Note: the PDK is modified. The flow below ran on ASAP7 with modified .lib files, in which the cells' delays, pin capacitances and power were randomly rescaled. The results are therefore not those of the original ASAP7. The other PDK files (.lef, .gds, wire RC) are unchanged.

--- src/rtl/arb_pkg.sv ---
// -----------------------------------------------------------------------------
// arb_pkg
// Shared definitions for the eight-way round-robin arbiter slice.
//   NUM_REQ     : number of requesters (8)
//   IDX_W       : width of a requester index / priority pointer (3)
//   HOLD_W      : width of the grant hold counter (8)
//   arb_state_t : arbiter FSM states (IDLE, GRANT)
// -----------------------------------------------------------------------------
package arb_pkg;

    localparam int NUM_REQ = 8;
    localparam int IDX_W   = 3;
    localparam int HOLD_W  = 8;

    typedef enum logic {
        IDLE  = 1'b0,
        GRANT = 1'b1
    } arb_state_t;

endpackage

--- src/rtl/rr_pick8.sv ---
// -----------------------------------------------------------------------------
// rr_pick8
// Combinational rotating-priority encoder. Scans the request vector starting
// at the priority pointer and wrapping modulo 8, returning the first set bit.
// Ports:
//   req [7:0] : request vector, bit i = requester i
//   ptr [2:0] : index that currently has highest priority
//   any       : at least one request bit is set
//   idx [2:0] : first requesting index at or after ptr (mod 8); 0 when !any
// -----------------------------------------------------------------------------
module rr_pick8
    import arb_pkg::*;
(
    input  logic [NUM_REQ-1:0] req,
    input  logic [IDX_W-1:0]   ptr,
    output logic               any,
    output logic [IDX_W-1:0]   idx
);

    logic [IDX_W-1:0] cand;
    logic             found;

    // The 3-bit add wraps naturally, so cand walks ptr, ptr+1, ..., ptr-1.
    always_comb begin
        any   = |req;
        idx   = '0;
        found = 1'b0;
        cand  = ptr;
        for (int k = 0; k < NUM_REQ; k++) begin
            cand = ptr + IDX_W'(k);
            if (!found && req[cand]) begin
                idx   = cand;
                found = 1'b1;
            end
        end
    end

endmodule

--- src/rtl/rr_arb8_sel.sv ---
// -----------------------------------------------------------------------------
// rr_arb8_sel
// Eight-way round-robin arbiter producing a registered 3-bit grant index plus
// valid, intended to drive the select of a 3-to-8 one-hot decoder. A grant is
// held until the owner pulses done or, when MAX_HOLD is non-zero, until it has
// been held for MAX_HOLD cycles. Priority then rotates to the index after the
// released owner.
// Parameters:
//   MAX_HOLD  : cycles before a forced release (0 disables, legal 0..255)
// Ports:
//   clk       : rising-edge clock
//   rst_n     : asynchronous active-low reset
//   req [7:0] : request vector, sampled only while idle
//   done      : release pulse from the current owner, ignored while idle
//   gnt_valid : a grant is active
//   gnt_idx   : granted requester index (kept after release)
//   timeout   : one-cycle pulse coincident with a forced release
// -----------------------------------------------------------------------------
module rr_arb8_sel
    import arb_pkg::*;
#(
    parameter int MAX_HOLD = 16
) (
    input  logic               clk,
    input  logic               rst_n,
    input  logic [NUM_REQ-1:0] req,
    input  logic               done,
    output logic               gnt_valid,
    output logic [IDX_W-1:0]   gnt_idx,
    output logic               timeout
);

    // With MAX_HOLD = 0 the limit value is meaningless; TIMEOUT_EN masks it.
    localparam logic              TIMEOUT_EN = (MAX_HOLD != 0);
    localparam logic [HOLD_W-1:0] HOLD_LAST  = HOLD_W'(MAX_HOLD - 1);
    localparam logic [HOLD_W-1:0] HOLD_SAT   = '1;

    arb_state_t        state;
    logic [IDX_W-1:0]  ptr;
    logic [HOLD_W-1:0] hold_cnt;

    logic              pick_any;
    logic [IDX_W-1:0]  pick_idx;

    rr_pick8 u_pick (
        .req (req),
        .ptr (ptr),
        .any (pick_any),
        .idx (pick_idx)
    );

    // Single FSM block: all outputs are registered here. done takes priority
    // over the hold limit, so a coincident done suppresses the timeout pulse.
    // The hold counter saturates so a disabled timeout never wraps it.
    always_ff @(posedge clk or negedge rst_n) begin
        if (!rst_n) begin
            state     <= IDLE;
            ptr       <= '0;
            hold_cnt  <= '0;
            gnt_valid <= 1'b0;
            gnt_idx   <= '0;
            timeout   <= 1'b0;
        end else begin
            timeout <= 1'b0;
            case (state)
                IDLE: begin
                    if (pick_any) begin
                        gnt_idx   <= pick_idx;
                        gnt_valid <= 1'b1;
                        hold_cnt  <= '0;
                        state     <= GRANT;
                    end
                end
                GRANT: begin
                    if (done) begin
                        state     <= IDLE;
                        gnt_valid <= 1'b0;
                        ptr       <= gnt_idx + IDX_W'(1);
                    end else if (TIMEOUT_EN && (hold_cnt == HOLD_LAST)) begin
                        state     <= IDLE;
                        gnt_valid <= 1'b0;
                        ptr       <= gnt_idx + IDX_W'(1);
                        timeout   <= 1'b1;
                    end else if (hold_cnt != HOLD_SAT) begin
                        hold_cnt <= hold_cnt + HOLD_W'(1);
                    end
                end
                default: begin
                    state     <= IDLE;
                    gnt_valid <= 1'b0;
                end
            endcase
        end
    end

endmodule

--- config.mk ---
export PLATFORM = asap7
export DESIGN_NAME = rr_arb8_sel
export DESIGN_NICKNAME = d
export VERILOG_FILES = /design/src/rtl/arb_pkg.sv /design/src/rtl/rr_pick8.sv /design/src/rtl/rr_arb8_sel.sv
export SDC_FILE = /design/constraint.sdc
export NUM_CORES = 1
export LEC_CHECK = 0
export BC_NLDM_LIB_FILES = /design/modified/asap7sc7p5t_AO_RVT_FF_nldm_211120.lib /design/modified/asap7sc7p5t_INVBUF_RVT_FF_nldm_220122.lib /design/modified/asap7sc7p5t_OA_RVT_FF_nldm_211120.lib /design/modified/asap7sc7p5t_SIMPLE_RVT_FF_nldm_211120.lib /design/modified/asap7sc7p5t_SEQ_RVT_FF_nldm_220123.lib
export BUFFER_PORTS_ARGS = -buffer_cell BUFx2_ASAP7_75t_R
export CAP_MARGIN = 20
export CORE_ASPECT_RATIO = 0.7
export CORE_MARGIN = 1.5
export CORE_UTILIZATION = 45
export CORNER = BC
export CTS_CLUSTER_DIAMETER = 15
export DETAILED_ROUTE_END_ITERATION = 10
export MAX_ROUTING_LAYER = M5
export PLACE_DENSITY = 0.76
export SYNTH_ARGS = -nofsm -noshare
export SYNTH_HDL_FRONTEND = slang
export SYNTH_SLANG_ARGS = --single-unit
--- constraint.sdc ---
# times in ps, capacitances in fF
create_clock -name clk -period 195 [get_ports clk]
set_input_delay 9.75 -clock clk [delete_from_list [all_inputs] [get_ports clk]]
set_output_delay 9.75 -clock clk [all_outputs]
set_load 0.5 [all_outputs]
--- asap7_excerpts/config.mk ---
# From asap7/config.mk (excerpt)
# The design's config.mk overrides what is set with ?=.
export DONT_USE_CELLS          = *x1p*_ASAP7* *xp*_ASAP7*
export DONT_USE_CELLS          += SDF* ICG*
export IO_PLACER_H             ?= M4
export IO_PLACER_V             ?= M5
export PLACE_DENSITY ?= 0.60
export MIN_ROUTING_LAYER       ?= M2
export MIN_CLK_ROUTING_LAYER   ?= M4
export MAX_ROUTING_LAYER       ?= M7
--- asap7_excerpts/tech.lef ---
# From asap7/lef/asap7_tech_1x_201209.lef (excerpt)
LAYER M2
  TYPE ROUTING ;
  DIRECTION HORIZONTAL ;
  WIDTH 0.018 ;
  PITCH 0.045 0.036 ;
END M2
LAYER M3
  TYPE ROUTING ;
  DIRECTION VERTICAL ;
  PITCH 0.036 ;
  WIDTH 0.018 ;
END M3
LAYER M4
  TYPE ROUTING ;
  DIRECTION HORIZONTAL ;
  PITCH 0.048 ;
  WIDTH 0.024 ;
END M4
LAYER M5
  TYPE ROUTING ;
  DIRECTION VERTICAL ;
  PITCH 0.048 ;
  WIDTH 0.024 ;
END M5
LAYER M6
  TYPE ROUTING ;
  DIRECTION HORIZONTAL ;
  PITCH 0.064 ;
  WIDTH 0.032 ;
END M6
LAYER M7
  TYPE ROUTING ;
  DIRECTION VERTICAL ;
  PITCH 0.064 ;
  WIDTH 0.032 ;
  TYPE ROUTING ;
  DIRECTION VERTICAL ;
END M7
# From asap7/lef/asap7sc7p5t_28_R_1x_220121a.lef (excerpt)
SITE asap7sc7p5t
  CLASS CORE ;
  SIZE 0.054 BY 0.270 ;
END asap7sc7p5t
--- asap7_excerpts/setRC.tcl ---
# From asap7/setRC.tcl (excerpt)
# Resistance in kohm and capacitance in fF, per um of wire. Final timing uses extracted values instead.
set_layer_rc -layer M2 -resistance 4.62311E-02 -capacitance 1.84542E-01
set_layer_rc -layer M3 -resistance 3.63251E-02 -capacitance 1.53955E-01
set_layer_rc -layer M4 -resistance 2.03083E-02 -capacitance 1.89434E-01
set_layer_rc -layer M5 -resistance 1.93005E-02 -capacitance 1.71593E-01
set_layer_rc -layer M6 -resistance 1.18619E-02 -capacitance 1.76146E-01
set_layer_rc -layer M7 -resistance 1.25311E-02 -capacitance 1.47030E-01
set_wire_rc -signal -resistance 3.23151E-02 -capacitance 1.73323E-01
set_wire_rc -clock -resistance 5.13971E-02 -capacitance 1.44549E-01
--- asap7_excerpts/modified/cells.lib ---
/* modified .lib: these are not the original PDK's values */
/* Excerpt of the modified library that the flow read. Cells: for some kinds of gate, the type with
   the most total area after synthesis of the first run. It also covers part of the worst setup path
   after synthesis of the first run. Delay tables are given for some arcs of that path, cut to the
   rows and columns near its slews and loads. Where several tables fit an arc's edges, the slowest
   sets its delay; tables that set no delay on this path are left out. Further tables are examples,
   with their first few index points only. Units and nominal conditions, the same in each file, are
   given once. Everything else is left out. */
/* /design/modified/asap7sc7p5t_AO_RVT_FF_nldm_211120.lib (modified) */
library (asap7sc7p5t_AO_RVT_FF_nldm_211120) {
  delay_model : table_lookup;
  capacitive_load_unit (1,ff);
  leakage_power_unit : "1pW";
  time_unit : "1ps";
  voltage_unit : "1V";
  input_threshold_pct_fall : 50;
  input_threshold_pct_rise : 50;
  nom_voltage : 0.77;
  output_threshold_pct_fall : 50;
  output_threshold_pct_rise : 50;
  slew_lower_threshold_pct_fall : 10;
  slew_lower_threshold_pct_rise : 10;
  slew_upper_threshold_pct_fall : 90;
  slew_upper_threshold_pct_rise : 90;
  lu_table_template (delay_template_7x7_x1) {
    variable_1 : input_net_transition;
    variable_2 : total_output_net_capacitance;
  }
  cell (AO21x1_ASAP7_75t_R) {
    area : 0.08748;
    leakage_power () {
      value : 64.7919;
    }
    pin (Y) {
      direction : output;
      function : "(A1 * A2) + (B)";
    }
    pin (A1) {
      direction : input;
      capacitance : 0.434006;
    }
    pin (A2) {
      direction : input;
      capacitance : 0.443921;
    }
    pin (B) {
      direction : input;
      capacitance : 0.444124;
    }
  }
  cell (AO221x1_ASAP7_75t_R) {
    area : 0.1458;
    pin (Y) {
      direction : output;
      function : "(A1 * A2) + (B1 * B2) + (C)";
      timing () {
        related_pin : "A2";
        timing_sense : positive_unate;
        timing_type : combinational;
        when : "(A1 * !B1 * !B2 * !C)";
        cell_rise (delay_template_7x7_x1) {
          index_1 ("5, 10, 20");
          index_2 ("0.72, 1.44");
          values ( \
            "12.4337, 14.0511", \
            "13.0371, 14.6517", \
            "14.2585, 15.8678" \
          );
        }
      }
    }
    pin (A1) {
      direction : input;
      capacitance : 0.367079;
    }
    pin (A2) {
      direction : input;
      capacitance : 0.343148;
    }
    pin (B1) {
      direction : input;
      capacitance : 0.399305;
    }
    pin (B2) {
      direction : input;
      capacitance : 0.37631;
    }
    pin (C) {
      direction : input;
      capacitance : 0.374088;
    }
  }
}
/* /design/modified/asap7sc7p5t_INVBUF_RVT_FF_nldm_220122.lib (modified) */
library (asap7sc7p5t_INVBUF_RVT_FF_nldm_211120) {
  lu_table_template (delay_template_7x7_x1) {
    variable_1 : input_net_transition;
    variable_2 : total_output_net_capacitance;
  }
  cell (BUFx6f_ASAP7_75t_R) {
    area : 0.1458;
    leakage_power () {
      value : 172.214;
    }
    pin (Y) {
      direction : output;
      function : "A";
      timing () {
        related_pin : "A";
        timing_sense : positive_unate;
        timing_type : combinational;
        cell_rise (delay_template_7x7_x1) {
          index_1 ("5, 10");
          index_2 ("2.88, 5.76, 11.52");
          values ( \
            "10.5088, 12.1056, 14.8669", \
            "11.9899, 13.5786, 16.3159" \
          );
        }
      }
    }
    pin (A) {
      direction : input;
      capacitance : 1.10652;
    }
  }
  cell (INVx1_ASAP7_75t_R) {
    area : 0.04374;
    leakage_power () {
      value : 13.3726;
    }
    pin (Y) {
      direction : output;
      function : "!A";
      timing () {
        related_pin : "A";
        timing_sense : negative_unate;
        timing_type : combinational;
        cell_rise (delay_template_7x7_x1) {
          index_1 ("5, 10");
          index_2 ("0.72, 1.44, 2.88");
          values ( \
            "5.3025, 7.31871, 11.2668", \
            "6.81146, 9.03558, 12.9658" \
          );
        }
      }
    }
    pin (A) {
      direction : input;
      capacitance : 0.635856;
    }
  }
}
/* /design/modified/asap7sc7p5t_OA_RVT_FF_nldm_211120.lib (modified) */
library (asap7sc7p5t_OA_RVT_FF_nldm_211120) {
  lu_table_template (delay_template_7x7_x1) {
    variable_1 : input_net_transition;
    variable_2 : total_output_net_capacitance;
  }
  power_lut_template (power_template_7x7_x1) {
    variable_1 : input_transition_time;
    variable_2 : total_output_net_capacitance;
  }
  cell (OA211x2_ASAP7_75t_R) {
    area : 0.11664;
    leakage_power () {
      value : 91.1921;
    }
    pin (Y) {
      direction : output;
      function : "(A1 * B * C) + (A2 * B * C)";
      timing () {
        related_pin : "B";
        timing_sense : positive_unate;
        timing_type : combinational;
        when : "(A1 * !A2 * C)";
        cell_rise (delay_template_7x7_x1) {
          index_1 ("5, 10");
          index_2 ("1.44, 2.88");
          values ( \
            "17.7869, 20.3445", \
            "18.6942, 21.251" \
          );
        }
      }
      internal_power () {
        related_pin : "C";
        when : "(!A1 * A2 * B)";
        rise_power (power_template_7x7_x1) {
          index_1 ("5, 10");
          index_2 ("1.44, 2.88, 5.76");
          values ( \
            "0.285408, 0.292869, 0.304353", \
            "0.282761, 0.28997, 0.301553" \
          );
        }
      }
    }
    pin (A1) {
      direction : input;
      capacitance : 0.546578;
    }
    pin (A2) {
      direction : input;
      capacitance : 0.576123;
    }
    pin (B) {
      direction : input;
      capacitance : 0.441387;
    }
    pin (C) {
      direction : input;
      capacitance : 0.451734;
    }
  }
}
/* /design/modified/asap7sc7p5t_SIMPLE_RVT_FF_nldm_211120.lib (modified) */
library (asap7sc7p5t_SIMPLE_RVT_FF_nldm_250407) {
  lu_table_template (delay_template_7x7) {
    variable_1 : input_net_transition;
    variable_2 : total_output_net_capacitance;
  }
  power_lut_template (power_template_7x7) {
    variable_1 : input_transition_time;
    variable_2 : total_output_net_capacitance;
  }
  cell (AND2x2_ASAP7_75t_R) {
    area : 0.08748;
    cell_leakage_power : 81.3367;
    leakage_power () {
      value : 81.3367;
    }
    pin (Y) {
      direction : output;
      function : "(A * B)";
    }
    pin (A) {
      direction : input;
      capacitance : 0.537251;
    }
    pin (B) {
      direction : input;
      capacitance : 0.54816;
    }
  }
  cell (AND2x4_ASAP7_75t_R) {
    area : 0.1458;
    pin (Y) {
      direction : output;
      function : "(A * B)";
      timing () {
        related_pin : "A";
        timing_sense : positive_unate;
        timing_type : combinational;
        cell_rise (delay_template_7x7) {
          index_1 ("10, 20, 40");
          index_2 ("2.88, 5.76, 11.52");
          values ( \
            "14.9825, 17.4565, 21.7279", \
            "16.667, 19.1556, 23.4579", \
            "19.0705, 21.6074, 25.9755" \
          );
        }
      }
    }
    pin (A) {
      direction : input;
      capacitance : 1.07188;
    }
    pin (B) {
      direction : input;
      capacitance : 1.03293;
    }
  }
  cell (NAND2x1_ASAP7_75t_R) {
    area : 0.08748;
    cell_leakage_power : 39.4323;
    leakage_power () {
      value : 39.4323;
    }
    pin (Y) {
      direction : output;
      function : "(!A) + (!B)";
    }
    pin (A) {
      direction : input;
      capacitance : 0.841604;
    }
    pin (B) {
      direction : input;
      capacitance : 0.842829;
    }
  }
  cell (NAND2x2_ASAP7_75t_R) {
    area : 0.1458;
    pin (Y) {
      direction : output;
      function : "(!A) + (!B)";
      timing () {
        related_pin : "A";
        timing_sense : negative_unate;
        timing_type : combinational;
        cell_rise (delay_template_7x7) {
          index_1 ("5, 10");
          index_2 ("1.44, 2.88, 5.76");
          values ( \
            "7.54819, 9.52547, 13.3636", \
            "9.16165, 11.1509, 15.0135" \
          );
        }
      }
    }
    pin (A) {
      direction : input;
      capacitance : 1.63729;
    }
    pin (B) {
      direction : input;
      capacitance : 1.73297;
    }
  }
  cell (NOR2x1_ASAP7_75t_R) {
    area : 0.08748;
    cell_leakage_power : 20.6428;
    leakage_power () {
      value : 20.6428;
    }
    pin (Y) {
      direction : output;
      function : "(!A * !B)";
      timing () {
        related_pin : "A";
        timing_sense : negative_unate;
        timing_type : combinational;
        cell_rise (delay_template_7x7) {
          index_1 ("5, 10, 20");
          index_2 ("0.72, 1.44");
          values ( \
            "5.07968, 6.49394", \
            "5.9921, 7.4515", \
            "7.16759, 8.9076" \
          );
        }
      }
    }
    pin (A) {
      direction : input;
      capacitance : 1.14391;
    }
    pin (B) {
      direction : input;
      capacitance : 1.1594;
    }
  }
  cell (OR3x1_ASAP7_75t_R) {
    area : 0.08748;
    cell_leakage_power : 64.0699;
    leakage_power () {
      value : 64.0699;
    }
    pin (Y) {
      direction : output;
      function : "(A) + (B) + (C)";
      internal_power () {
        related_pin : "C";
        rise_power (power_template_7x7) {
          index_1 ("5, 10, 20");
          index_2 ("0.72, 1.44");
          values ( \
            "0.294603, 0.304244", \
            "0.287269, 0.294935", \
            "0.28039, 0.287245" \
          );
        }
      }
    }
    pin (A) {
      direction : input;
      capacitance : 0.634084;
    }
    pin (B) {
      direction : input;
      capacitance : 0.594791;
    }
    pin (C) {
      direction : input;
      capacitance : 0.62688;
    }
  }
  cell (OR3x2_ASAP7_75t_R) {
    area : 0.10206;
    pin (Y) {
      direction : output;
      function : "(A) + (B) + (C)";
      timing () {
        related_pin : "C";
        timing_sense : positive_unate;
        timing_type : combinational;
        cell_rise (delay_template_7x7) {
          index_1 ("5, 10, 20, 40");
          index_2 ("1.44, 2.88");
          values ( \
            "11.2327, 13.271", \
            "12.6511, 14.6795", \
            "15.1165, 17.1495", \
            "18.4624, 20.5335" \
          );
        }
      }
    }
    pin (A) {
      direction : input;
      capacitance : 0.634934;
    }
    pin (B) {
      direction : input;
      capacitance : 0.59474;
    }
    pin (C) {
      direction : input;
      capacitance : 0.624106;
    }
  }
  cell (TIEHIx1_ASAP7_75t_R) {
    area : 0.04374;
    cell_leakage_power : 0.371884;
    leakage_power () {
      value : 0.371884;
    }
    pin (H) {
      direction : output;
      function : "1";
    }
  }
  cell (XNOR2x2_ASAP7_75t_R) {
    area : 0.16038;
    cell_leakage_power : 101.881;
    leakage_power () {
      value : 101.881;
    }
    pin (Y) {
      direction : output;
      function : "(A * B) + (!A * !B)";
      timing () {
        related_pin : "A";
        timing_sense : non_unate;
        timing_type : combinational;
        cell_rise (delay_template_7x7) {
          index_1 ("5, 10");
          index_2 ("1.44, 2.88, 5.76");
          values ( \
            "21.3574, 23.6928, 27.8857", \
            "22.5474, 24.8884, 29.0771" \
          );
        }
      }
    }
    pin (A) {
      direction : input;
      capacitance : 0.984838;
    }
    pin (B) {
      direction : input;
      capacitance : 0.923049;
    }
  }
}
/* /design/modified/asap7sc7p5t_SEQ_RVT_FF_nldm_220123.lib (modified) */
library (asap7sc7p5t_SEQ_RVT_FF_nldm_220123) {
  lu_table_template (delay_template_7x7) {
    variable_1 : input_net_transition;
    variable_2 : total_output_net_capacitance;
  }
  power_lut_template (passive_power_template_7x1) {
    variable_1 : input_transition_time;
  }
  cell (DFFASRHQNx1_ASAP7_75t_R) {
    area : 0.37908;
    leakage_power () {
      value : 89.6154;
    }
    pin (QN) {
      direction : output;
      function : "IQN";
      timing () {
        related_pin : "CLK";
        timing_sense : non_unate;
        timing_type : rising_edge;
        cell_fall (delay_template_7x7) {
          index_1 ("5, 10");
          index_2 ("0.72, 1.44");
          values ( \
            "23.0091, 25.4776", \
            "23.9744, 26.4461" \
          );
        }
      }
    }
    pin (CLK) {
      direction : input;
      capacitance : 0.377364;
      internal_power () {
        when : "(!D * !RESETN * !SETN * !QN)";
        rise_power (passive_power_template_7x1) {
          index_1 ("5, 10");
          values ( \
            "0.26091, 0.257135" \
          );
        }
      }
    }
    pin (D) {
      direction : input;
      capacitance : 0.467572;
    }
    pin (RESETN) {
      direction : input;
      capacitance : 0.602182;
    }
    pin (SETN) {
      direction : input;
      capacitance : 0.873345;
    }
    ff (IQN,IQNN) {
      clear : "!SETN";
      clocked_on : "CLK";
      next_state : "!D";
      preset : "!RESETN";
    }
  }
}
(results with the modified .lib)
# ---- The excerpt's cells in the synthesized netlist of the first run
# cell count area_um2
set synth_cell_usage {}
lappend synth_cell_usage {DFFASRHQNx1 17 6.444}
lappend synth_cell_usage {OA211x2 23 2.683}
lappend synth_cell_usage {OR3x1 16 1.400}
lappend synth_cell_usage {NAND2x1 14 1.225}
lappend synth_cell_usage {AO21x1 12 1.050}
lappend synth_cell_usage {INVx1 21 0.919}
lappend synth_cell_usage {NAND2x2 6 0.875}
lappend synth_cell_usage {XNOR2x2 5 0.802}
lappend synth_cell_usage {AND2x2 9 0.787}
lappend synth_cell_usage {AND2x4 4 0.583}
lappend synth_cell_usage {NOR2x1 6 0.525}
lappend synth_cell_usage {AO221x1 3 0.437}
lappend synth_cell_usage {BUFx6f 3 0.437}
lappend synth_cell_usage {OR3x2 4 0.408}
lappend synth_cell_usage {TIEHIx1 1 0.044}
lappend synth_cell_usage {{other types (21)} 57 6.561}
lappend synth_cell_usage {total 201 25.180}

# ---- Cell delays on the worst setup path before layout of the first run
# No wires, ideal clock.
dict set report synth_path_start {
  path_kind {flip-flop to flip-flop}
  launch_clk_at_ps 0.0
}
# cell arc edges input_slew_ps load_cap_fF cell_delay_ps
set synth_path_arcs {}
lappend synth_path_arcs {DFFASRHQNx1 {CLK -> QN} {rise -> fall} 0.0 1.10 23.4}
lappend synth_path_arcs {BUFx6f {A -> Y} {fall -> fall} 10.6 5.85 14.3}
lappend synth_path_arcs {BUFx12f {A -> Y} {fall -> fall} 7.9 12.44 14.3}
lappend synth_path_arcs {NAND2x2 {A -> Y} {fall -> rise} 9.2 0.88 8.1}
lappend synth_path_arcs {OA211x2 {B -> Y} {rise -> rise} 8.3 1.88 19.2}
lappend synth_path_arcs {OR3x2 {C -> Y} {rise -> rise} 10.3 1.42 12.7}
lappend synth_path_arcs {AND4x2 {B -> Y} {rise -> rise} 6.5 3.22 29.0}
lappend synth_path_arcs {AND5x2 {A -> Y} {rise -> rise} 17.4 2.04 26.0}
lappend synth_path_arcs {AND2x4 {A -> Y} {rise -> rise} 13.8 1.53 14.5}
lappend synth_path_arcs {OA211x2 {A2 -> Y} {rise -> rise} 6.3 0.34 15.2}
lappend synth_path_arcs {AO221x1 {A2 -> Y} {rise -> rise} 6.2 1.11 13.4}
lappend synth_path_arcs {BUFx6f {A -> Y} {rise -> rise} 7.5 0.47 9.9}
dict set report synth_capture {
  arrival_ps 199.9
  required_ps 185.9
  slack_ps -13.9
}

(results with the modified .lib)
==> summary.md, run 1 <==
| Metric | Value |
|---|---|
| Run status | finished, violations left |
| Failing checks | setup timing |
| Worst relative slew slack | 88.1% |
| Mapped Cells | 201 |
| DR WL/cell | 1.67 um |
| Library cells used by synthesis | 36 |
| Number of placement rows | 22 |
| Min cycle time layout | 205 ps |
| RSZ-0062 raised after global routing | yes |
| Final Wtd Congestion | 0.607 |
| Max clock buf depth | 2 |
| Worst EP arrival | 227 ps |
| Hold slack | 8.30 ps |
| Synthesized cell area | 25.2 um^2 |
| Synth warn | 1 |
| Period utilization | 105% |
| Main synth FF type | DFFASRHQNx1 |
| Chip width | 11.9 um |
| Vias in the first global route | 1,903 |
| Starting Density | 47.6% |
| Clock Sink Count | 17 |
| CTS tree | built |
| Pwr Total | 1.87 mW |
| Flops & latches, synth | 17 |
| M3 WL post-DR | 224 um |
| Number of routed nets with antenna violations | 0 |
| HPWL reported at the end of detailed placement | 429 um |
| Static leakage | 13.7 nW |
| CTS Buf Count | 3 |
| Core area | 52.9 um^2 |
| Worst-Margin Slew | 38.0 ps |
| Inst Count DP | 301 |
| Crit path capture type | register |
| Clock Pin Slew Worst Setup and Hold Paths | 18 ps |
| Avg Cell Area, Syn | 0.125 um^2 |
| Req. time, crit path | 216 ps |
| Remaining Overflow, GRT | 0 |
| Worst VDD drop | 16.6 mV |
| Ports | 16 |
| Residual DRC count | 0 |
| Initial detailed-routing violation count | 22 |
| Layout fillers | 295 |
| DIE AREA | 111 um^2 |
| Via count | 2,079 |
| Routed wire length | 523 um |
| N_diodes | 0 |
| CP Launch Type | register |
| Setup Viol. Count Final | 3 |
| Layout Nets | 281 |
| IO buf count | 15 |
| Crit Path Max Fanout | 9 |
| First-pass GRT wire length | 881 um |
| Highest clock rate | 4870 MHz |
| Die Y | 9.26 um |
| Largest net degree at the start of global routing | 16 |
| Final non-filler cell total | 313 |
| Share of post-route cells with drive strength above 1 | 52.0% |
| FFs w/ async S/R, synth | 100% |
| PD cells | 58,700 nW/um^2 |
| Worst min path class | input port to async pin |
| DRT Pass-1 Iters | 4 |
| Maxcap violations | 0 |
| Crit Path Category | register to register |
| Post-layout worst setup margin | -10.3 ps |
| Final Max Tran Viols | 0 |
| Seq/Total Area, Yosys | 25.6% |
| Clock root buffer | BUFx2 |
| Syn-to-layout area delta | 26.6% |
| Clock Latency Late Sink | 29 ps |
| Total GRT Usage | 7.94% |
| DRT M2 WL | 229 um |
| Avg Vias per Cell | 6.64 |
| Worst Skew | 2.35 ps |
| M4 wire len | 54 um |
| Hold Fails Final Rpt | 0 |
| Htree depth | 1 |
report_power, final:
group / switching [mW] / internal, mW / leakage [nW] / total [mW]
clock: 0.0354 / 0.0640 / 0.237 / 0.0994
combinational: 0.611 / 0.955 / 12.6 / 1.57
sequential: 0.0595 / 0.145 / 0.889 / 0.204
sequential cells by signal, summed over array words and instances, names as in the netlist:
name	cells
state	1
gnt_valid	1
ptr	3
timeout	1
hold_cnt	8
gnt_idx	3
worst paths after layout:
path                            from           to  slack [ps]  cells after the start
max in group asynchronous      rst_n  hold_cnt[1]         157                      4
hold / removal                 rst_n   gnt_idx[1]           8                      3
min in group clk                done      timeout          10                      4
setup / recovery              ptr[1]   gnt_idx[1]         -10                      9
hold reg to reg            gnt_valid    gnt_valid          23                      1
setup reg to reg              ptr[1]   gnt_idx[1]         -10                      9
layer usage:
layer	global-route usage [%]	vias to the layer above	share of wire (%)
M6	-	0	0
M3	10.2	125	43
M4	1.70	13	10
M1	-	830	-
M7	-	-	0
M2	16.6	1111	44
M5	1.53	0	2.7
layout make-up:
class | instances | area [um^2] | share of cell area [%]
timing repair buffer | 58 | 4.96 | 15.6
tap | 44 | 1.28 | 4.03
sequential | 17 | 6.44 | 20.2
tie | 17 | 0.744 | 2.33
clock buffer | 4 | 0.452 | 1.42
inverter | 23 | 1.04 | 3.25
multi-input combinational | 150 | 17.0 | 53.2
critical path: stages, from the launching register on:
cell	delay (ps)
DFFASRHQNx1	39
BUFx6f	20
NAND2x2	8
OA211x2	18
OR3x1	12
AND4x2	29
AND5x1	29
OA211x2	18
OA21x2	13
AO221x1	8
Yosys cell counts, types with 2 or more instances:
cell type	number	share of area, %
BUFx6f	3	1.7
XNOR2x2	5	3.2
BUFx2	4	1.2
NOR3x1	2	1.3
OR3x2	4	1.6
AO21x1	12	4.2
NAND2x2	6	3.5
AND2x4	4	2.3
OR5x1	2	0.93
OR2x2	4	1.4
OR4x1	4	1.6
AND3x1	5	1.7
NAND2x1	14	4.9
OA21x2	12	4.9
AND2x2	9	3.1
NOR2x1	6	2.1
AO221x1	3	1.7
DFFASRHQNx1	17	26
OR3x1	16	5.6
OAI21x1	7	3.2
INVx1	21	3.6
INVx2	2	0.46
AOI21x1	3	1.4
AND5x1	2	0.93
OA211x2	23	11
metrics by stage:
stage	worst slack (ps)	utilization [%]	TNS [ps]	instance area, um^2
5_1_grt	-16.9	60.2	-45.8	31.9
3_5_place_dp	-9.59	57.5	-25.8	30.4
6_report	-10.3	60.2	-26.1	31.9
3_3_place_gp	-6.39	57.5	-17.1	30.4
2_1_floorplan	-12.2	-	-12.2	26.2
4_1_cts	-10.3	60.1	-25.9	31.8
cells in the final DEF, fill, tap and decap left out, types with 2 or more instances in the layout:
master / n
AND5x2: 2
BUFx2: 23
AND2x4: 4
OAI21x1: 7
OA21x2: 12
OR3x1: 16
AOI21x1: 3
OA211x2: 23
AO21x1: 12
NOR3x1: 2
NAND2x2: 10
INVx2: 2
NOR2x1: 6
BUFx6f: 3
BUFx3: 35
XNOR2x2: 5
INVx1: 21
OR2x2: 3
OR3x2: 4
DFFASRHQNx1: 17
AND3x1: 5
OR4x1: 4
AO221x1: 3
NAND2x1: 10
AND2x2: 9
OR5x1: 2
TIEHIx1: 17
kinds of logic after synthesis:
kind of cell              Yosys count  share of synthesized area (%)
AOI/OAI and AO/OA                  62                           27.6
xor gates and xnor gates            8                           5.21
buffers and inverters              33                           8.86
DFF                                17                           25.6
other                               1                          0.174
and+or+nand+nor                    80                           32.5
what timing repair did:
action                                  4_1_cts  5_1_grt
hold endpoints to repair                     19        0
resized for setup                             5        1
pin swaps                                     1        2
setup buffers                                 3        0
endpoints found under the setup margin        3        3
hold buffers                                  4        0
cloned                                        1        0
Note: power is estimated with default switching activity, not from simulation.
==> inputs of run 2 (changes only) <==
--- a/config.mk
+++ b/config.mk
@@ -9,7 +9,6 @@
 export BUFFER_PORTS_ARGS = -buffer_cell BUFx2_ASAP7_75t_R
 export CAP_MARGIN = 20
 export CORE_ASPECT_RATIO = 0.7
-export CORE_MARGIN = 1.5
 export CORE_UTILIZATION = 45
 export CORNER = BC
 export CTS_CLUSTER_DIAMETER = 15
(results with the modified .lib)
==> run 2 against run 1 <==
The run ends with hold timing, setup timing unresolved. Die area down 18%. Combinational power up 7%. Sequential power down 3%. Clock skew up 0.61 ps. Flip-flop and latch count unchanged. Critical path type unchanged. Critical endpoint unchanged.
==> summary.md, run 2 (same netlist as run 1, synthesis figures left out) <==
| Metric | Value |
|---|---|
| Initial detailed-routing violation count | 46 (+110%) |
| Clock Sink Count | 17 (unchanged) |
| First-pass GRT wire length | 840 um (-4.7%) |
| CTS Buf Count | 3 (unchanged) |
| Syn-to-layout area delta | 29.8% |
| Post-layout worst setup margin | -12.5 ps (-2.26 ps) |
| Worst EP arrival | 229 ps (+2 ps) |
| Commonest non-fill, non-tap cells in the layout | BUFx3 (35), OA211x2 (23), INVx1 (21), BUFx2 (21) |
| RSZ-0062 raised after global routing | yes |
| Layout Nets | 282 (+0.36%) |
| Req. time, crit path | 216 ps (about the same) |
| Clock root buffer | BUFx2 |
| Routed wire length | 512 um (-2.1%) |
| Static leakage | 14.2 nW (+4.0%) |
| Starting Density | 47.6% (unchanged) |
| Highest clock rate | 4820 MHz (-1.1%) |
| Number of placement rows | 22 (unchanged) |
| Total GRT Usage | 9.31% (+1.4 points) |
| Clock Latency Late Sink | 29 ps (about the same) |
| Largest regs | hold_cnt (8), gnt_idx (3), ptr (3) |
| Share of post-route cells with drive strength above 1 | 53.0% (+0.92 points) |
| DRT Pass-1 Iters | 4 (unchanged) |
| Commonest non-fill, non-tap cell in the layout | BUFx3 |
| DRT M2 WL | 228 um (-0.44%) |
| HPWL reported at the end of detailed placement | 411 um (-4.2%) |
| R2r setup slk | -13 ps (-2 ps) |
| Ports | 16 (unchanged) |
| CP Launch Type | register |
| Hold Fails Final Rpt | 3 (+3) |
| Final Wtd Congestion | 0.608 (about the same) |
| Chip width | 10.9 um (-8.4%) |
| Hold slack | -0.745 ps (-9.05 ps) |
| Min cycle time layout | 208 ps (+2.26 ps) |
| Worst VDD drop | 17.0 mV (+2.2%) |
| DIE AREA | 90.3 um^2 (-18%) |
| Final Max Tran Viols | 0 (unchanged) |
| Remaining Overflow, GRT | 0 (unchanged) |
| Number of routed nets with antenna violations | 0 (unchanged) |
| Crit Path Max Fanout | 7 (-2) |
| PD cells | 60,400 nW/um^2 (+3.0%) |
| Max clock buf depth | 2 (unchanged) |
| IO buf count | 15 (unchanged) |
| Largest Register | hold_cnt |
| Crit Path Category | register to register |
| M4 wire len | 52 um (-3.7%) |
| Inst Count DP | 300 (-0.33%) |
| Largest net degree at the start of global routing | 18 (+2) |
| Setup Viol. Count Final | 3 (unchanged) |
| Worst Skew | 2.96 ps (+0.607 ps) |
| Clock Pin Slew Worst Setup and Hold Paths | 19 ps (about the same) |
| Avg Vias per Cell | 6.61 (-0.56%) |
| Worst min path class | input port to async pin |
| Worst relative slew slack | 86.7% (-1.4 points) |
| Dpl ws | -11.0 ps (-1.36 ps) |
| CTS tree | built |
| DR WL/cell | 1.63 um (-2.4%) |
| Layout fillers | 275 (-6.8%) |
| Htree depth | 1 (unchanged) |
| Max reg flops | 8 (unchanged) |
| Final core occ | 61.8% (+1.5 points) |
| Maxcap violations | 0 (unchanged) |
| Period utilization | 106% (+1.2 points) |
| Run status | finished, violations left |
| Worst-Margin Slew | 42.7 ps (+4.62 ps) |
| Die Y | 8.26 um (-11%) |
| Core area | 52.9 um^2 (unchanged) |
| Via count | 2,074 (-0.24%) |
| Crit path capture type | register |
| N_diodes | 0 (unchanged) |
| Residual DRC count | 0 (unchanged) |
| Failing checks | hold timing, setup timing |
| Vias in the first global route | 1,802 (-5.3%) |
| M3 WL post-DR | 222 um (-0.89%) |
| Final non-filler cell total | 314 (+0.32%) |
==> run 2: cell types whose count changed in the layout (fill, tap and decap cells not counted), sizes merged <==
cell	change
BUF	+1
==> run 2: per-stage QoR <==
step / power, mW / hold slack [ps] / area, um^2 / setup TNS (ps)
2_1_floorplan: 1.39 / -0.899 / 26.2 / -12.2
3_3_place_gp: 1.69 / 21.1 / 30.4 / -17.9
3_5_place_dp: 1.70 / 21.1 / 30.4 / -28.8
4_1_cts: 1.96 / 0.167 / 32.5 / -21.6
5_1_grt: 2.04 / 0.897 / 32.7 / -45.0
6_report: 1.98 / -0.745 / 32.7 / -29.6
==> run 2: where the power goes <==
group | internal (mW) | total [mW] | switching [mW]
Combinational | 1.03 | 1.68 | 0.647
Sequential | 0.145 | 0.197 | 0.0517
Clock | 0.0640 | 0.0980 | 0.0340
Total | 1.24 | 1.98 | 0.733
==> run 2: final timing paths <==
check / startpoint / endpoint / depth (start not counted)
setup / recovery: ptr[1] / gnt_idx[1] / 10
hold / removal: rst_n / hold_cnt[2] / 2
setup reg to reg: ptr[1] / gnt_idx[1] / 10
hold reg to reg: gnt_valid / gnt_valid / 1
max in group asynchronous: rst_n / hold_cnt[7] / 2
min in group clk: done / state / 4
==> run 2: final cells by class <==
cell class              instances  area [um^2]  area share, %
tie cells                      17        0.744           2.27
multi-input cells             150         17.2           52.8
well taps                      44         1.28           3.93
flip-flops and latches         17         6.44           19.7
inverters                      23         1.04           3.17
clock buffers                   4        0.452           1.38
repair buffers                 59         5.48           16.8
==> run 2: timing repair <==
action	in CTS	in global routing
pin swaps	8	6
hold buffers	2	0
endpoints found under the hold margin	19	0
endpoints found under the setup margin	3	3
cloned	2	0
setup buffers	6	0
gates resized for setup	13	2
==> run 2: worst max-delay path: stages, from the launching register on <==
cell,delay [ps]
DFFASRHQNx1,28
BUFx6f,15
BUFx12f,13
NAND2x2,7
OA211x2,20
OR3x2,12
AND4x2,31
AND5x2,27
AND2x4,15
OA211x2,15
AO221x1,12
==> run 2: per-layer routing <==
| metal | up-vias | share of wire [%] | GRT usage [%] |
|---|---|---|---|
| M7 | - | 0 | - |
| M6 | 0 | 0 | - |
| M5 | 0 | 1.8 | 0.953 |
| M4 | 9 | 10 | 1.59 |
| M3 | 126 | 43 | 12.6 |
| M2 | 1109 | 45 | 19.6 |
| M1 | 830 | - | - |
==> inputs of run 3 (changes only) <==
--- a/config.mk
+++ b/config.mk
@@ -9,12 +9,12 @@
 export BUFFER_PORTS_ARGS = -buffer_cell BUFx2_ASAP7_75t_R
 export CAP_MARGIN = 20
 export CORE_ASPECT_RATIO = 0.7
-export CORE_UTILIZATION = 45
+export CORE_UTILIZATION = 35
 export CORNER = BC
 export CTS_CLUSTER_DIAMETER = 15
 export DETAILED_ROUTE_END_ITERATION = 10
 export MAX_ROUTING_LAYER = M5
-export PLACE_DENSITY = 0.76
+export PLACE_DENSITY = 0.64
 export SYNTH_ARGS = -nofsm -noshare
 export SYNTH_HDL_FRONTEND = slang
 export SYNTH_SLANG_ARGS = --single-unit
(results with the modified .lib)
==> run 3 against run 2 <==
The flow finishes with violations (setup timing). Clock power up 2%. Setup slack better by 4.0 ps. Sequential power about the same. Largest power group unchanged. Register-to-register slack better by 4 ps. Largest cell class unchanged.
==> summary.md, run 3 (same netlist as run 1, synthesis figures left out) <==
| Metric | Value |
|---|---|
| Largest net degree at the start of global routing | 17 (-1) |
| Reg2reg end | gnt_idx[1] |
| Crit Path Max Fanout | 8 (+1) |
| Final Wtd Congestion | 0.620 (+2.0%) |
| CTS tree | built |
| Clock root buffer | BUFx2 |
| Syn-to-layout area delta | 26.9% |
| Failing checks | setup timing |
| Buf+Inv Stages, Crit Path | 2 (unchanged) |
| Setup Viol. Count Final | 3 (unchanged) |
| Starting Density | 36.9% (-11 points) |
| Worst EP arrival | 225 ps (-4 ps) |
| Routed wire length | 521 um (+1.8%) |
| DR WL/cell | 1.65 um (+1.1%) |
| Number of routed nets with antenna violations | 0 (unchanged) |
| Period utilization | 104% (-2.1 points) |
| First-pass GRT wire length | 839 um (-0.12%) |
| Worst-Margin Slew | 44.7 ps (+2.07 ps) |
| GR peak layer | M2 |
| Layout fillers | 382 (+39%) |
| DIE AREA | 110 um^2 (+22%) |
| Highest clock rate | 4910 MHz (+2.0%) |
| Largest Register | hold_cnt |
| M4 usage | 1.54% (-0.052 points) |
| Clock Latency Late Sink | 29 ps (about the same) |
| RSZ-0062 raised after global routing | yes |
| Initial detailed-routing violation count | 83 (+80%) |
| HPWL reported at the end of detailed placement | 440 um (+7.0%) |
| Hold slack | 8.48 ps (+9.23 ps) |
| Worst-path cell chain | BUFx6f > BUFx12f > NAND2x2 > OA211x2 > OR3x2 > AND4x2 > AND5x1 > OA211x2 > OA21x2 > AO221x1 |
| Share of post-route cells with drive strength above 1 | 50.8% (-2.2 points) |
| Die Y | 9.10 um (+10%) |
| Layout Nets | 278 (-1.4%) |
| Area post-placement | 30.8 um^2 (+1.4%) |
| Storage cell area | 6.44 um^2 (unchanged) |
| CP Depth | 10 (unchanged) |
| Via count | 2,040 (-1.6%) |
| N_diodes | 0 (unchanged) |
| Slowest-stage cell, CP | AND5x1 |
| M3 WL post-DR | 210 um (-5.4%) |
| Remaining Overflow, GRT | 0 (unchanged) |
| Commonest non-fill, non-tap cells in the layout | BUFx3 (31), OA211x2 (23), BUFx2 (23), INVx1 (21) |
| Vias in the first global route | 1,781 (-1.2%) |
| Largest regs | hold_cnt (8), gnt_idx (3), ptr (3) |
| Area occupied by multi-input gates | 16.8 um^2 (-2.4%) |
| Clock Sink Count | 17 (unchanged) |
| Max reg flops | 8 (unchanged) |
| Hold Fails Final Rpt | 0 (-3) |
| Residual DRC count | 0 (unchanged) |
| DRT M2 WL | 270 um (+18%) |
| IO buf count | 15 (unchanged) |
| Crit path capture type | register |
| Worst Skew | 2.55 ps (-0.407 ps) |
| Crit Path Category | register to register |
| Worst path most repeated cell | OA211x2 |
| Ports | 16 (unchanged) |
| Commonest non-fill, non-tap cell in the layout | BUFx3 |
| Worst VDD drop | 11.7 mV (-31%) |
| Worst-case reg-to-reg path depth | 10 (unchanged) |
| Core area | 68.2 um^2 (+29%) |
| M4 wire len | 32 um (-38%) |
| Post-CTS Setup Bufs | 0 (-6) |
| Total GRT Usage | 7.70% (-1.6 points) |
| R2r startpoint | ptr[1] |
| Clock Pin Slew Worst Setup and Hold Paths | 19 ps (about the same) |
| Run status | finished, violations left |
| Crit path from | ptr[1] |
| Htree depth | 1 (unchanged) |
| M3 Use GR | 9.79% (-2.8 points) |
| Avg Vias per Cell | 6.46 (-2.3%) |
| Worst min path class | input port to async pin |
| CP Launch Type | register |
| Chip width | 12.1 um (+11%) |
| Post-layout worst setup margin | -8.55 ps (+4.00 ps) |
| Final Max Tran Viols | 0 (unchanged) |
| CTS Buf Count | 3 (unchanged) |
| R2r setup slk | -9 ps (+4 ps) |
| Worst relative slew slack | 86.0% (-0.65 points) |
| Max clock buf depth | 2 (unchanged) |
| Maxcap violations | 0 (unchanged) |
| Req. time, crit path | 216 ps (about the same) |
| Family with the most delay on the worst path | simple AND/OR/NAND/NOR gates |
| DRT Pass-1 Iters | 4 (unchanged) |
| Number of placement rows | 25 (+14%) |
| Static leakage | 13.7 nW (-3.9%) |
| PD cells | 58,400 nW/um^2 (-3.4%) |
| Min cycle time layout | 204 ps (-4.00 ps) |
| Final instance area | 32.0 um^2 (-2.2%) |
| M2 Use GR | 16.7% (-2.9 points) |
| CP max stage delay | 29 ps (-2 ps) |
==> run 3: cell types whose count changed in the layout (fill, tap and decap cells not counted) <==
cell	delta
AND2x2	+1
AND2x4	-1
AND5x1	+1
AND5x2	-1
BUFx2	+2
BUFx3	-4
BUFx6f	-2
NAND2x1	+3
NAND2x2	-3
==> run 3: final cells by class <==
class / instances / area share, %
Sequential cell: 17 / 20.2
Tap cell: 50 / 4.56
Multi-Input combinational cell: 150 / 52.7
Inverter: 23 / 3.24
Clock buffer: 4 / 1.41
Tie cell: 17 / 2.33
Timing Repair Buffer: 55 / 15.6
==> run 3: through the flow <==
| step | util (%) | setup WS [ps] | power (mW) | TNS [ps] | instances |
|---|---|---|---|---|---|
| after CTS | 46.7 | -7.64 | 1.86 | -17.0 | 316 |
| after global placement | 45.2 | -5.27 | 1.71 | -13.0 | 307 |
| after floorplan | - | -12.2 | 1.39 | -12.2 | 217 |
| after detailed placement | 45.2 | -6.44 | 1.72 | -17.4 | 307 |
| after global routing | 46.9 | -12.5 | 1.93 | -32.0 | 316 |
| final | 46.9 | -8.55 | 1.87 | -20.8 | 316 |
==> run 3: where the power goes <==
| part | switching (mW) | total (mW) | internal, mW |
|---|---|---|---|
| combinational | 0.615 | 1.57 | 0.952 |
| clock | 0.0357 | 0.0997 | 0.0640 |
| sequential | 0.0535 | 0.198 | 0.145 |
==> run 3: per-layer routing <==
metal / vias to the layer above / share of wire (%)
M3: 65 / 40
M1: 823 / -
M4: 12 / 6.1
M2: 1140 / 52
M5: 0 / 1.3
M6: 0 / 0
M7: - / 0
==> run 3: repair_timing <==
item                                    in CTS  in global routing
gates cloned                                 1                  0
hold buffers                                 4                  0
resized for setup                            3                  1
hold endpoints to repair                    19                  0
endpoints found under the setup margin       3                  3
==> run 3: worst max-delay path by stage <==
stage                  to  slack (ps)
6_report       gnt_idx[1]          -9
5_1_grt        gnt_idx[1]         -13
4_1_cts        gnt_idx[1]          -8
3_5_place_dp   gnt_idx[1]          -6
3_3_place_gp   gnt_idx[0]          -5
2_1_floorplan  gnt_idx[1]         -12
==> run 3: worst register-to-register path, stage by stage (launching register included) <==
cell	delay (ps)
DFFASRHQNx1	29
BUFx6f	16
BUFx12f	15
NAND2x2	8
OA211x2	19
OR3x2	13
AND4x2	29
AND5x1	29
OA211x2	18
OA21x2	13
AO221x1	8
